==> src/rtl/tx_arbiter_if.sv <==
// Parallel-side request/grant bus plus the tx_module drive lines of tx_arbiter.
// master = the arbiter, slave = the requester side and tx_module.
interface tx_arbiter_if #(
  parameter int N_REQ  = 4,
  parameter int DATA_W = 8
);
  localparam int OW = (N_REQ > 1) ? $clog2(N_REQ) : 1;

  logic [N_REQ-1:0]        req;
  logic [N_REQ*DATA_W-1:0] req_data;
  logic [N_REQ-1:0]        grant;
  logic [OW-1:0]           owner;
  logic                    busy;
  logic                    tx_reset;
  logic                    tx_enable;
  logic [DATA_W-1:0]       tx_data;

  modport master (
    input  req, req_data,
    output grant, owner, busy, tx_reset, tx_enable, tx_data
  );

  modport slave (
    output req, req_data,
    input  grant, owner, busy, tx_reset, tx_enable, tx_data
  );
endinterface

==> src/rtl/tx_arbiter.sv <==
// tx_arbiter: shares one tx_module between N_REQ requesters (IDLE/LOAD/SEND/GAP).
// Define TX_ARB_FIXED_PRIO_EN for fixed priority (lowest index wins) instead of round-robin.
module tx_arbiter #(
  parameter int N_REQ      = 4,
  parameter int DATA_W     = 8,
  parameter int FRAME_BITS = 11,
  parameter int GAP        = 1
) (
  input logic          clk,
  input logic          reset,
  tx_arbiter_if.master bus
);
  localparam int OW = (N_REQ > 1) ? $clog2(N_REQ) : 1;
  localparam int BW = (FRAME_BITS > 1) ? $clog2(FRAME_BITS) : 1;
  localparam logic [BW-1:0] BIT_LAST = BW'(FRAME_BITS - 1);
  localparam logic [3:0]    GAP_LAST = 4'((GAP > 0) ? GAP - 1 : 0);

  typedef enum logic [1:0] {ST_IDLE, ST_LOAD, ST_SEND, ST_GAP} state_t;

  state_t        state;
  logic [OW-1:0] last_winner;
  logic [BW-1:0] bit_cnt;
  logic [3:0]    gap_cnt;
  logic          arb_pt;
  logic          hit;
  logic [OW-1:0] win;

  // Returns {found, index}; descending scan so the earliest candidate in search order wins.
  function automatic logic [OW:0] pick(input logic [N_REQ-1:0] r, input logic [OW-1:0] last);
    logic [OW:0] res;
    res = '0;
`ifdef TX_ARB_FIXED_PRIO_EN
    for (int k = N_REQ - 1; k >= 0; k--)
      if (r[k]) res = {1'b1, OW'(k)};
`else
    for (int k = N_REQ; k >= 1; k--) begin
      int idx;
      idx = (int'(last) + k) % N_REQ;
      if (r[idx]) res = {1'b1, OW'(idx)};
    end
`endif
    return res;
  endfunction

  always_comb begin
    arb_pt = (state == ST_IDLE) ||
             (state == ST_SEND && bit_cnt == BIT_LAST && GAP == 0) ||
             (state == ST_GAP  && gap_cnt == GAP_LAST);
    {hit, win} = pick(bus.req, last_winner);
  end

  always_ff @(posedge clk) begin
    if (!reset) begin
      state         <= ST_IDLE;
      last_winner   <= OW'(N_REQ - 1);
      bit_cnt       <= '0;
      gap_cnt       <= '0;
      bus.grant     <= '0;
      bus.owner     <= '0;
      bus.busy      <= 1'b0;
      bus.tx_reset  <= 1'b1;
      bus.tx_enable <= 1'b0;
      bus.tx_data   <= '0;
    end else begin
      bus.grant <= '0;
      if (arb_pt) begin
        if (hit) begin
          state         <= ST_LOAD;
          last_winner   <= win;
          bus.grant     <= N_REQ'(1) << win;
          bus.owner     <= win;
          bus.tx_data   <= bus.req_data[win*DATA_W +: DATA_W];
          bus.busy      <= 1'b1;
          bus.tx_reset  <= 1'b1;
          bus.tx_enable <= 1'b1;
        end else begin
          state         <= ST_IDLE;
          bus.busy      <= 1'b0;
          bus.tx_reset  <= 1'b0;
          bus.tx_enable <= 1'b0;
        end
      end else begin
        case (state)
          ST_LOAD: begin
            state         <= ST_SEND;
            bit_cnt       <= '0;
            bus.busy      <= 1'b1;
            bus.tx_reset  <= 1'b0;
            bus.tx_enable <= 1'b1;
          end
          // Terminal count only lands here when GAP > 0; GAP == 0 is an arbitration point.
          ST_SEND: begin
            if (bit_cnt == BIT_LAST) begin
              state         <= ST_GAP;
              gap_cnt       <= '0;
              bus.tx_enable <= 1'b0;
            end else begin
              bit_cnt <= bit_cnt + 1'b1;
            end
          end
          ST_GAP:  gap_cnt <= gap_cnt + 1'b1;
          default: state <= ST_IDLE;
        endcase
      end
    end
  end
endmodule

==> src/flat_wrapper.sv <==
// flat-port wrapper written by rule: the top's interface ports become plain ports
module tx_arbiter_flat 
#(
  parameter int N_REQ      = 4,
  parameter int DATA_W     = 8,
  parameter int FRAME_BITS = 11,
  parameter int GAP        = 1
)
  (clk, reset, bus_req, bus_req_data, bus_grant, bus_owner, bus_busy, bus_tx_reset, bus_tx_enable, bus_tx_data);
  tx_arbiter_if #(.N_REQ(N_REQ), .DATA_W(DATA_W)) bus_i ();
  input logic clk;
  input logic reset;
  input wire logic [$bits(bus_i.req)-1:0] bus_req;
  input wire logic [$bits(bus_i.req_data)-1:0] bus_req_data;
  output wire logic [$bits(bus_i.grant)-1:0] bus_grant;
  output wire logic [$bits(bus_i.owner)-1:0] bus_owner;
  output wire logic [$bits(bus_i.busy)-1:0] bus_busy;
  output wire logic [$bits(bus_i.tx_reset)-1:0] bus_tx_reset;
  output wire logic [$bits(bus_i.tx_enable)-1:0] bus_tx_enable;
  output wire logic [$bits(bus_i.tx_data)-1:0] bus_tx_data;
  assign bus_i.req = bus_req;
  assign bus_i.req_data = bus_req_data;
  assign bus_grant = bus_i.grant;
  assign bus_owner = bus_i.owner;
  assign bus_busy = bus_i.busy;
  assign bus_tx_reset = bus_i.tx_reset;
  assign bus_tx_enable = bus_i.tx_enable;
  assign bus_tx_data = bus_i.tx_data;
  tx_arbiter #(.N_REQ(N_REQ), .DATA_W(DATA_W), .FRAME_BITS(FRAME_BITS), .GAP(GAP)) u_core (.clk(clk), .reset(reset), .bus(bus_i));
endmodule
==> config.mk <==
export PLATFORM = asap7
export DESIGN_NAME = tx_arbiter_flat
export DESIGN_NICKNAME = d
export VERILOG_FILES = /design/src/rtl/tx_arbiter_if.sv /design/src/rtl/tx_arbiter.sv /design/src/flat_wrapper.sv
export SDC_FILE = /design/constraint.sdc
export NUM_CORES = 1
export LEC_CHECK = 0
export BUFFER_PORTS_ARGS = -buffer_cell BUFx2_ASAP7_75t_R
export CAP_MARGIN = 0
export CORE_MARGIN = 1.2
export CORE_UTILIZATION = 40
export CORNER = BC
export CTS_CLUSTER_SIZE = 10
export DETAILED_ROUTE_END_ITERATION = 7
export PLACE_DENSITY = 0.64
export SLEW_MARGIN = 15
export SYNTH_ARGS = -nofsm -noshare
export SYNTH_HDL_FRONTEND = slang
export SYNTH_SLANG_ARGS = --single-unit
==> constraint.sdc <==
# times in ps, capacitances in fF
create_clock -name clk -period 270 [get_ports clk]
set_input_delay 67.5 -clock clk [delete_from_list [all_inputs] [get_ports clk]]
set_output_delay 67.5 -clock clk [all_outputs]
set_load 2 [all_outputs]
Yosys cells after proc, flatten, opt, wreduce, memory -nomap -nowiden:

Index checks and enable logic that the tools add are counted.

* bits in registers: 29
* output and inout port bits: 17
* logic and storage cells: 85
* bits of input ports: 38

* shift-type cells: 2
* reductions and logical operators: 18
* bitwise operators: 5
* equality and inequality tests: 8
* multiplexer cells: 32
* order comparisons: 4
* $add $sub $neg: 6

Operators by type and width (count)
* 32-bit by 6-bit variable part select with 8-bit output: 1
* 3-bit by 4-bit < comparator with 1-bit output (second input constant): 4
* 1-bit 2-to-1 mux: 16
* 4-bit one-hot mux with 2 select lines: 2
* 3-bit 2-to-1 mux: 4
* 3-bit AND reduction: 3
* 4-bit by 1-bit adder with 4-bit output (second input constant): 2
* 1-bit binary-select mux with 2-bit select: 4
* 4-bit 2-to-1 mux: 2
* 2-bit OR reduction: 4
* 2-bit one-hot mux with 3 select lines: 1
* 2-bit AND reduction: 3
* 2-bit nonzero test: 3
* 2-bit by 1-bit adder with 2-bit output (second input constant): 2
* 2-bit adder (second input constant): 2
* 1-bit bitwise AND (first input constant): 4
* 2-bit equality test (second input constant): 2
* 4-bit equality test (second input constant): 1
* 4-bit zero test: 1
* 2-bit 2-to-1 mux: 2
* 2-bit != test (second input constant): 2
* 1-bit by 2-bit left shift with 4-bit output (first input constant): 1
* 3-bit by 2-bit != test with 1-bit output (second input constant): 1
* 3-bit nonzero test: 1
* 7 further kinds: 7

Longest topological paths before layout:

Gate-level depths: netlist of the first run.

* depth in word-level cells: 12
* depth in mapped cells: 7
* gate-level depth less buffers: 5

Least setup slack after synthesis of the first run:

No wires, ideal clock.

* kind: input-to-reg
* start point: input port bus_req[1]
* end point: register u_core.bus.tx_data[3] (netlist name)
* library setup time: 15.4 ps
* cell stages on the path: 6
* data required time: 254.6 ps
* path buffers: 2
* arrival time: 193.2 ps
* path slack: 61.5 ps
* cell sequence: BUFx3 -> AND3x2 -> AO221x1 -> BUFx3 -> AO32x1 -> AO221x1

* longest elaborated chain between the ends: 8
* elaborated cells between the ends (all ways): 18
* those cells by class: shift (1); mux (16); reduce/logical (1)

Ends and longest elaborated chain
* from (decl): line flat_wrapper.sv:13 `input wire logic [$bits(bus_i.req)-1:0] bus_req;`
* 1-bit binary-select mux with 2-bit select: line tx_arbiter.sv:39 `if (r[idx]) res = {1'b1, OW'(idx)};`
* 1-bit 2-to-1 mux (implied by the code) (2 in a row): line tx_arbiter.sv:39
* 3-bit 2-to-1 mux (3 in a row): line tx_arbiter.sv:39
* 3-bit 2-to-1 mux *: line tx_arbiter.sv:39
* 32-bit by 6-bit variable part select with 8-bit output / 2-bit AND reduction (equally long branches)

Every way passes the cells marked *; elsewhere a longest branch is shown, timed or not. The select of a mux whose other input is x is not followed.
A chain may end at the register's enable or synchronous reset.

Final worst setup path of the first run:

* start point: register u_core.last_winner[1]
* end point: register u_core.bus.tx_data[2] (netlist name)

* longest elaborated chain between the ends: 9
* elaborated cells between the ends (all ways): 22
* those cells by class: add/sub (4); shift (1); mux (16); reduce/logical (1)

Ends and longest elaborated chain
* from (decl): line tx_arbiter.sv:21 `logic [OW-1:0] last_winner;`
* from (signal assigned): line tx_arbiter.sv:55 `last_winner <= OW'(N_REQ - 1);`
* from (signal assigned): line tx_arbiter.sv:69 `last_winner <= win;`
* 2-bit by 1-bit adder with 2-bit output: line tx_arbiter.sv:38 `idx = (int'(last) + k) % N_REQ;`
* 1-bit binary-select mux with 2-bit select: line tx_arbiter.sv:39
* 1-bit 2-to-1 mux (implied by the code) (2 in a row): line tx_arbiter.sv:39
* 3-bit 2-to-1 mux (3 in a row): line tx_arbiter.sv:39
* 3-bit 2-to-1 mux *: line tx_arbiter.sv:39
* 32-bit by 6-bit variable part select with 8-bit output / 2-bit AND reduction (equally long branches)

Marks and branches as above.

==> key figures, run 1 <==
Outcome
  • Status: completed

Die
  • Core Region: 71.0 um2
  • Die X: 10.9 um
  • Row count: 31
  • Initial Util: 41.0%
  • IO Count: 55
  • Die Footprint: 119 um2
  • Die Height: 10.9 um

Timing
  • Setup TNS: 0 ps
  • Clock skew: 3.37 ps
  • Slew Limit Fails: 0
  • Setup ws final: 48.5 ps
  • # setup viols final: 0
  • Slew margin rel.: 76.0%
  • RSZ-0062 raised after global routing: false
  • Final period util: 82.0%
  • Max Clk Rate: 4510 MHz
  • Final Critical Period: 221 ps
  • Slew @ Worst Pin: 76.9 ps
  • Hold Fails Final Rpt: 0

Global route
  • Total global-route track usage: 5.97%
  • GRT Residual Overflow: 0
  • Global-route wire length before repair: 954 um
  • Largest net degree at the start of global routing: 26
  • Vias in the first global route: 2,108

Route
  • M4 wire length: 51 um
  • WL M3: 250 um
  • DRT iter0 DRCs: 131
  • Post-DRT Antenna Nets: 0
  • M2 wire length: 263 um
  • Via count: 2,369
  • Final WL: 598 um
  • # DRC: 0
  • Routed len/inst: 1.74 um
  • Max Used Layer: M5
  • Vias/cell: 6.89
  • Pre-antenna DRT Iters: 4

Yosys
  • Post-synth top area cell: DFFHQNx1
  • Post-synth cell types: 32
  • Area share of the largest cell type after synthesis: 29.1%
  • Syn_area_per_cell: 0.125 um2
  • Register area share after synthesis: 29.1%
  • Net count after synthesis: 270
  • Syn. warnings: 1
  • Post-Syn Instances: 232
  • Synth Register Bits: 29
  • Cell Area, Synth: 29.1 um2
  • Area contributors post-synth: DFFHQNx1, AND2x2, INVx1

Power
  • PnR Total Power: 800 uW
  • Lkg Pwr: 0.0195 uW
  • VDD IR-drop max: 5.08 mV
  • Power Density: 23,300 nW/um2

Finish
  • Layout cell share with drive strength beyond 1: 49.3%
  • Net count, final: 320
  • Inserted Diodes: 0
  • Post-layout util: 48.3%
  • Fin area: 34.3 um2
  • P&R area growth vs syn: 17.9%

Placed design
  • Port Buffers: 54
  • Place WS: 21.2 ps
  • Gpl congestion: 0.550
  • DP HPWL: 458 um
  • Placed cell area: 33.8 um2

Clock network
  • Clock Tree Buf Depth: 2
  • Clock sink total: 29
  • CTS resizes: 0
  • Htree depth: 2
  • Hold_buf cts: 0
  • Worst skew pair latency: 36 ps
  • Root Buffer: BUFx2
  • TritonCTS buffer count: 5
  • Post-CTS setup buffer count: 0
  • CTS tree: built
  • Clock Pin Slew Worst Setup and Hold Paths: 21 ps

Setup path
  • CP Data Required Time: 298 ps
  • Crit path launch: u_core.last_winner[1]
  • Critical Path Fanout Max: 13
  • FF-to-FF End: u_core.bus.tx_data[2]
  • Crit Path Category: reg2reg
  • Critical Path Sink Type: flop
  • FF-to-FF Start: u_core.last_winner[1]
  • CP Launch Type: flop
  • Worst Path Arrival: 249 ps
  • Critical Path End: u_core.bus.tx_data[2]
  • Worst-case reg-to-reg path depth: 6
  • Reg2Reg Setup Slack: 49 ps

Hold path
  • Worst hold start: u_core.bus.tx_reset
  • Hold Path Class: reg2reg

Flow run
  • Max Cap Viol: 0
-- layout make-up --
type / count / area, um2
clock buffer: 7 / 0.554
fill: 410 / 36.7
inverter: 35 / 1.56
multi-input combinational: 152 / 17.6
sequential: 29 / 8.46
tap: 62 / 1.81
timing repair buffer: 59 / 4.37
-- layer usage --
layer | vias up | track usage, %
M1 | 943 | -
M2 | 1248 | 15.2
M3 | 144 | 9.89
M4 | 34 | 1.75
M5 | 0 | 2.54
M6 | 0 | 0
M7 | - | 0
-- metrics by stage --
stage	hold WS, ps	cells
3_5_place_dp	35.7	337
6_report	35.5	344
5_1_grt	38.0	344
3_3_place_gp	35.1	337
4_1_cts	35.8	344
2_1_floorplan	34.1	232
-- where the power goes --
part	switching, uW	total [uW]	internal, uW
Sequential	37.0	284	247
Clock	55.1	93.6	38.5
Combinational	226	423	197
-- worst min-delay path by stage --
stage | slack [ps] | cells past startpoint | end
2_1_floorplan | 34 | 1 | u_core.bus.tx_reset
3_3_place_gp | 35 | 1 | u_core.bus.tx_reset
3_5_place_dp | 36 | 1 | u_core.bus.tx_reset
4_1_cts | 36 | 1 | u_core.bus.tx_reset
5_1_grt | 38 | 1 | u_core.bus.tx_reset
6_report | 35 | 1 | u_core.bus.tx_reset
-- cell usage after synthesis --
library cell	count
AND2x2	30
AND2x4	1
AND3x1	8
AND3x2	1
AND4x1	8
AO21x1	7
AO21x2	1
AO221x1	9
AO222x2	6
AO22x2	1
AO31x2	6
AO32x1	10
AOI211x1	2
AOI21x1	4
AOI221x1	6
BUFx2	7
BUFx3	4
BUFx4f	2
BUFx6f	3
DFFHQNx1	29
INVx1	34
INVx3	1
NAND2x1	10
NOR2x1	3
NOR2x2	1
OA211x2	10
OA21x2	10
OA31x2	1
OAI21x1	5
OR2x2	4
OR3x1	7
OR4x1	1
-- registers in the layout, summed over array words and instances, names as in the netlist --
name and count:
u_core.gap_cnt 4, u_core.bus.owner 2, u_core.bus.grant 4, u_core.bus.busy 1
u_core.last_winner 2, u_core.bus.tx_reset 1, u_core.state 2, u_core.bus.tx_data 8
u_core.bit_cnt 4, u_core.bus.tx_enable 1
-- worst max-delay path, cell delays in order, from the launching register on --
cell	delay (ps)
DFFHQNx1	49
INVx1	14
BUFx3	23
AND3x2	32
AO221x1	40
AO32x1	28
AO221x1	21
-- cell families (layout without fill, tap and decap cells) --
family / after synthesis / count (layout) / synth area share [%]
AOI/OAI and AO/OA: 78 / 78 / 37.2
and+or+nand+nor: 74 / 74 / 23.1
DFF: 29 / 29 / 29.1
buffers and inverters: 51 / 101 / 10.6
-- cell usage in the layout (no fill, tap or decap), types with 2 or more instances in the layout --
cell       n
AOI21x1    4
INVx1     34
OA21x2    10
BUFx2     60
AO221x1    9
AND2x2    30
AO32x1    10
OR3x1      7
AND3x1     8
OA211x2   10
OR2x2      4
NOR2x1     3
AOI211x1   2
AO222x2    6
BUFx3      5
AO31x2     6
OAI21x1    5
AND4x1     8
AO21x1     7
DFFHQNx1  29
AOI221x1   6
NAND2x1   10
Power figures use the tool's default switching activity.
==> inputs of run 2 (changes only) <==
--- a/config.mk
+++ b/config.mk
@@ -5,6 +5,7 @@
 export SDC_FILE = /design/constraint.sdc
 export NUM_CORES = 1
 export LEC_CHECK = 0
+export ABC_AREA = 1
 export BUFFER_PORTS_ARGS = -buffer_cell BUFx2_ASAP7_75t_R
 export CAP_MARGIN = 0
 export CORE_MARGIN = 1.2
@@ -12,7 +13,7 @@
 export CORNER = BC
 export CTS_CLUSTER_SIZE = 10
 export DETAILED_ROUTE_END_ITERATION = 7
-export PLACE_DENSITY = 0.64
+export PLACE_DENSITY = 0.66
 export SLEW_MARGIN = 15
 export SYNTH_ARGS = -nofsm -noshare
 export SYNTH_HDL_FRONTEND = slang
==> constraint.sdc (replaced) <==
# times in ps, capacitances in fF
create_clock -name clk -period 190 [get_ports clk]
set_input_delay 47.5 -clock clk [delete_from_list [all_inputs] [get_ports clk]]
set_output_delay 47.5 -clock clk [all_outputs]
set_load 2 [all_outputs]
==> key figures, run 2 <==
Clock network
  • Clock Tree Buf Depth: 2
  • Root Buffer: BUFx2
  • Post-CTS setup buffer count: 0
  • Worst skew pair latency: 36 ps
  • CTS tree: built
  • Hold_buf cts: 0
  • Clock sink total: 29
  • Htree depth: 2
  • Clock Pin Slew Worst Setup and Hold Paths: 20 ps
  • TritonCTS buffer count: 5

Finish
  • Max reg flops: 8
  • Most frequent cells in the layout: BUFx2, INVx1, DFFHQNx1
  • Fillcell total: 402
  • Layout cell share with drive strength beyond 1: 39.8%
  • Net count, final: 387
  • Most common cell after layout, fill and taps aside: BUFx2
  • Largest register by flop count: u_core.bus.tx_data
  • P&R area growth vs syn: 29.2%
  • Post-layout util: 54.1%
  • Multi-input gate area: 18.7 um2
  • Inserted Diodes: 0
  • Register area: 8.46 um2
  • Non-filler cells, final: 411

Global route
  • GRT Residual Overflow: 0
  • Vias in the first global route: 2,372
  • Global-route wire length before repair: 1020 um
  • Largest net degree at the start of global routing: 13
  • Total global-route track usage: 6.30%

Route
  • Routed len/inst: 1.45 um
  • Vias/cell: 5.76
  • Final WL: 596 um
  • DRT iter0 DRCs: 16
  • # DRC: 0
  • Post-DRT Antenna Nets: 0
  • Pre-antenna DRT Iters: 2
  • Via count: 2,366

Die
  • Core Region: 72.3 um2
  • Die Footprint: 123 um2
  • Initial Util: 41.9%
  • Row count: 31
  • Die X: 11.1 um
  • Die Height: 11.1 um
  • IO Count: 55

Setup path
  • Worst Path Arrival: 244 ps
  • Crit Path Category: reg2reg
  • CP Data Required Time: 216 ps
  • Critical Path Fanout Max: 12
  • Critical Path Sink Type: flop
  • CP Launch Type: flop

Yosys
  • Area share of the largest cell type after synthesis: 27.9%
  • Register area share after synthesis: 27.9%
  • Post-synth cell types: 25
  • Cell Area, Synth: 30.3 um2
  • Post-synth top area cell: DFFHQNx1
  • Top-count cell post-synth: INVx1
  • Syn. warnings: 1
  • Post-Syn Instances: 265
  • Synth Register Bits: 29
  • Net count after synthesis: 303
  • Synth Flop Type: DFFHQNx1
  • Area contributors post-synth: DFFHQNx1, AOI21x1, AO21x1
  • Syn_area_per_cell: 0.114 um2
  • Post-synth ARST share: 0%
  • Post-synth top cells: INVx1, DFFHQNx1, AOI21x1, AO21x1, NAND2x1

Timing
  • Final Critical Period: 218 ps
  • Clock skew: 2.72 ps
  • Max Clk Rate: 4590 MHz
  • # setup viols final: 19
  • Slew @ Worst Pin: 40.8 ps
  • Final period util: 115%
  • RSZ-0062 raised after global routing: true
  • Slew Limit Fails: 0
  • Hold Fails Final Rpt: 0
  • Setup ws final: -28.1 ps
  • Slew margin rel.: 87.2%

Placed design
  • DP HPWL: 497 um
  • Placed instance count: 402
  • Port Buffers: 54
  • Gpl congestion: 0.553

Power
  • Power Density: 48,600 nW/um2
  • VDD IR-drop max: 8.71 mV
  • Sw Share: 48.1%
  • Lkg Pwr: 0.0246 uW
  • Total net switching power: 913 uW
  • Pint: 986 uW
  • Clock power frac: 7.0%
  • Sequential Power Share: 20.6%
  • Comb pwr share: 72.4%

Outcome
  • Status: finished, violations left
  • Failing checks: setup timing

Flow run
  • Max Cap Viol: 0

Hold path
  • Hold Path Class: in2reg
run 2: cell type report:
class,instances,share of cell area [%]
Multi-Input combinational cell,174,47.8
Timing Repair Buffer,84,18.0
Clock buffer,7,1.42
Sequential cell,29,21.6
Tap cell,62,4.62
Inverter,55,6.56
run 2: worst paths after layout:
path,start,to,slack [ps],depth (start not counted)
setup / recovery,u_core.last_winner[0],u_core.bus.tx_data[7],-28,10
hold / removal,reset,u_core.gap_cnt[2],32,2
setup reg to reg,u_core.last_winner[0],u_core.bus.tx_data[7],-28,10
hold reg to reg,u_core.bus.tx_reset,u_core.bus.tx_reset,36,1
run 2: critical path, cell delays in order (launching register included):
cell and delay (ps):
DFFHQNx1 44, BUFx6f 19, XOR2x2 31, OAI21x1 11
NAND2x1 12, AOI21x1 13, NAND2x1 17, BUFx6f 19
AO21x1 17, AOI21x1 9, AOI21x1 10
run 2: kinds of logic after synthesis:
group | synth area share (%)
xor gates and xnor gates | 1.06
buffers and inverters | 11.9
and+or+nand+nor | 31.8
AOI/OAI and AO/OA | 27.2
DFF | 27.9
run 2: routing by layer:
metal	part of all wire, %	routed length (um)	global-route usage, %	up-vias
M6	0	0	0	0
M4	6.7	40	2.03	41
M5	6.5	39	3.21	0
M7	0	0	0	-
M2	39	234	13.6	1217
M3	47	281	12.0	106
M1	-	-	-	1002
run 2: metrics by stage:
stage          power (uW)  setup WS [ps]  instance area (um2)  setup TNS [ps]  hold WS [ps]
5_1_grt              1970          -35.5                 39.1            -545          31.5
4_1_cts              1910          -27.2                 39.0            -388          31.9
6_report             1900          -28.1                 39.1            -399          32.3
2_1_floorplan        1490          -24.5                 30.5            -328          34.1
3_5_place_dp         1740          -36.2                 38.1            -495          36.4
3_3_place_gp         1730          -32.7                 38.1            -461          36.6
run 2: power groups by stage:
stage                     combinational (uW)  sequential, uW  clock (uW)
after floorplan                         1090             396           0
after global placement                  1330             400           0
after detailed placement                1340             401           0
after CTS                               1380             392         133
after global routing                    1440             395         141
final                                   1370             392         132
run 2: repair_timing:
action | CTS | global route
cloned | 2 | 0
endpoints found under the hold margin | 0 | 0
pin swaps | 4 | 6
resized for setup | 5 | 1
setup endpoints to repair | 18 | 19
==> inputs of run 3 (changes only) <==
--- a/config.mk
+++ b/config.mk
@@ -8,12 +8,12 @@
 export ABC_AREA = 1
 export BUFFER_PORTS_ARGS = -buffer_cell BUFx2_ASAP7_75t_R
 export CAP_MARGIN = 0
-export CORE_MARGIN = 1.2
 export CORE_UTILIZATION = 40
 export CORNER = BC
 export CTS_CLUSTER_SIZE = 10
 export DETAILED_ROUTE_END_ITERATION = 7
 export PLACE_DENSITY = 0.66
+export RECOVER_POWER = 50
 export SLEW_MARGIN = 15
 export SYNTH_ARGS = -nofsm -noshare
 export SYNTH_HDL_FRONTEND = slang
==> key figures, run 3 (synthesized netlist as in run 2, its figures left out) <==
Finish
  • P&R area growth vs syn: 30.1%
  • Net count, final: 392
  • Max reg flops: 8
  • Layout cell share with drive strength beyond 1: 40.8%
  • Most common cell after layout, fill and taps aside: BUFx2
  • Non-filler cells, final: 417
  • Inserted Diodes: 0
  • Fillcell total: 425
  • Fin area: 39.4 um2
  • Most frequent cells in the layout: BUFx2, INVx1, BUFx3, DFFHQNx1, AOI21x1
  • Largest register by flop count: u_core.bus.tx_data

Die
  • Core Region: 72.3 um2
  • Die Footprint: 114 um2
  • Initial Util: 41.9%
  • IO Count: 55
  • Row count: 31
  • Die X: 10.7 um
  • Die Height: 10.7 um

Global route
  • GRT Residual Overflow: 0
  • Global-route wire length before repair: 992 um
  • Largest net degree at the start of global routing: 13
  • Total global-route track usage: 6.75%
  • Vias in the first global route: 2,390

Timing
  • Slew @ Worst Pin: 41.1 ps
  • Clock skew: 3.46 ps
  • RSZ-0062 raised after global routing: true
  • Final period util: 114%
  • Final Critical Period: 216 ps
  • Hold Fails Final Rpt: 0
  • Setup TNS: -370 ps
  • Slew Limit Fails: 0
  • Max Clk Rate: 4630 MHz
  • Slew margin rel.: 87.1%
  • # setup viols final: 18
  • Setup ws final: -25.9 ps

Route
  • Routed len/inst: 1.39 um
  • Vias/cell: 5.58
  • Via count: 2,326
  • M4 wire length: 38 um
  • Max Used Layer: M5
  • DRT iter0 DRCs: 14
  • Post-DRT Antenna Nets: 0
  • # DRC: 0
  • WL M3: 260 um
  • Pre-antenna DRT Iters: 2
  • M2 wire length: 239 um
  • Final WL: 579 um

Clock network
  • CTS tree: built
  • Clock Tree Buf Depth: 2
  • Worst skew pair latency: 37 ps
  • Htree depth: 2
  • Root Buffer: BUFx2
  • TritonCTS buffer count: 5
  • Clock sink total: 29
  • Clock Pin Slew Worst Setup and Hold Paths: 21 ps

Power
  • VDD IR-drop max: 10.8 mV
  • Pint: 996 uW
  • Power Density: 48,400 nW/um2
  • Sequential Power Share: 20.4%
  • Comb pwr share: 72.5%
  • Total net switching power: 909 uW
  • Lkg Pwr: 0.0247 uW
  • Sw Share: 47.7%
  • Clock power frac: 7.1%

Placed design
  • Placed cell area: 38.2 um2
  • Gpl congestion: 0.541
  • Placed instance count: 405
  • Port Buffers: 54
  • DP HPWL: 487 um
  • Place WS: -36.0 ps

Setup path
  • Critical Path Fanout Max: 12
  • CP Data Required Time: 217 ps
  • Worst Path Arrival: 243 ps
  • CP Launch Type: flop
  • CP most frequent cell: AOI21x1
  • Worst Path Buf+Inv: 2
  • Crit-path cells: BUFx6f > XOR2x2 > OAI21x1 > NAND2x1 > AOI21x1 > NAND2x1 > BUFx6f > AO21x1 > AOI21x1 > AOI21x1
  • Critical path's slowest cell: DFFHQNx1
  • Slowest Stage Delay on Critical Path: 44 ps
  • Cell family with most CP delay: compound AO/OA/AOI/OAI gates
  • Critical Path Sink Type: flop
  • WP depth: 10
  • Crit Path Category: reg2reg
  • Worst-case reg-to-reg path depth: 10

Flow run
  • Max Cap Viol: 0

Outcome
  • Status: finished, violations left
  • Failing checks: setup timing

Hold path
  • Hold Path Class: in2reg
  • Hold path depth: 2
-- run 3: worst paths after layout --
path                          from                    end  slack (ps)
max          u_core.last_winner[0]  u_core.bus.tx_data[5]         -26
min                          reset   u_core.bus.tx_enable          31
max reg2reg  u_core.last_winner[0]  u_core.bus.tx_data[5]         -26
min reg2reg    u_core.bus.tx_reset    u_core.bus.tx_reset          37
-- run 3: metrics by stage --
step           hold WS, ps  power [uW]  util [%]
6_report              31.4        1910      54.5
5_1_grt               30.1        1990      54.5
2_1_floorplan         34.1        1490         -
3_3_place_gp          36.3        1730      52.8
4_1_cts               30.9        1910      54.2
3_5_place_dp          36.1        1740      52.8
-- run 3: per-layer routing --
layer	track usage, %	up-vias
M1	-	1013
M2	14.6	1181
M3	12.7	94
M4	2.06	38
M5	3.71	0
M6	0	0
M7	0	-
-- run 3: power groups by stage --
stage	sequential, uW	clock [uW]	combinational, uW
2_1_floorplan	396	0	1090
3_3_place_gp	398	0	1330
3_5_place_dp	399	0	1340
4_1_cts	389	137	1380
5_1_grt	393	145	1450
6_report	389	135	1380
-- run 3: final cells by class --
type | instances | area (um2) | area share (%)
Clock buffer | 8 | 0.583 | 1.48
Inverter | 55 | 2.57 | 6.52
Multi-Input combinational cell | 174 | 18.7 | 47.5
Sequential cell | 29 | 8.46 | 21.5
Tap cell | 62 | 1.81 | 4.59
Timing Repair Buffer | 89 | 7.28 | 18.5
-- run 3: worst reg2reg max path: cells and delay by family, from the launching register on --
family                 cells  stage delay (ps)
AO/OA/AOI/OAI              5               61
XOR/XNOR                   1               31
buffers and inverters      2               39
flip-flops                 1               44
AND/OR/NAND/NOR            2               31
-- run 3: repair_timing --
item                                    CTS  global route
setup buffers                             1             2
gates cloned                              1             0
endpoints found under the setup margin   19            19
pin swaps                                21             3
resized for setup                         7             0
hold buffers                              0             0
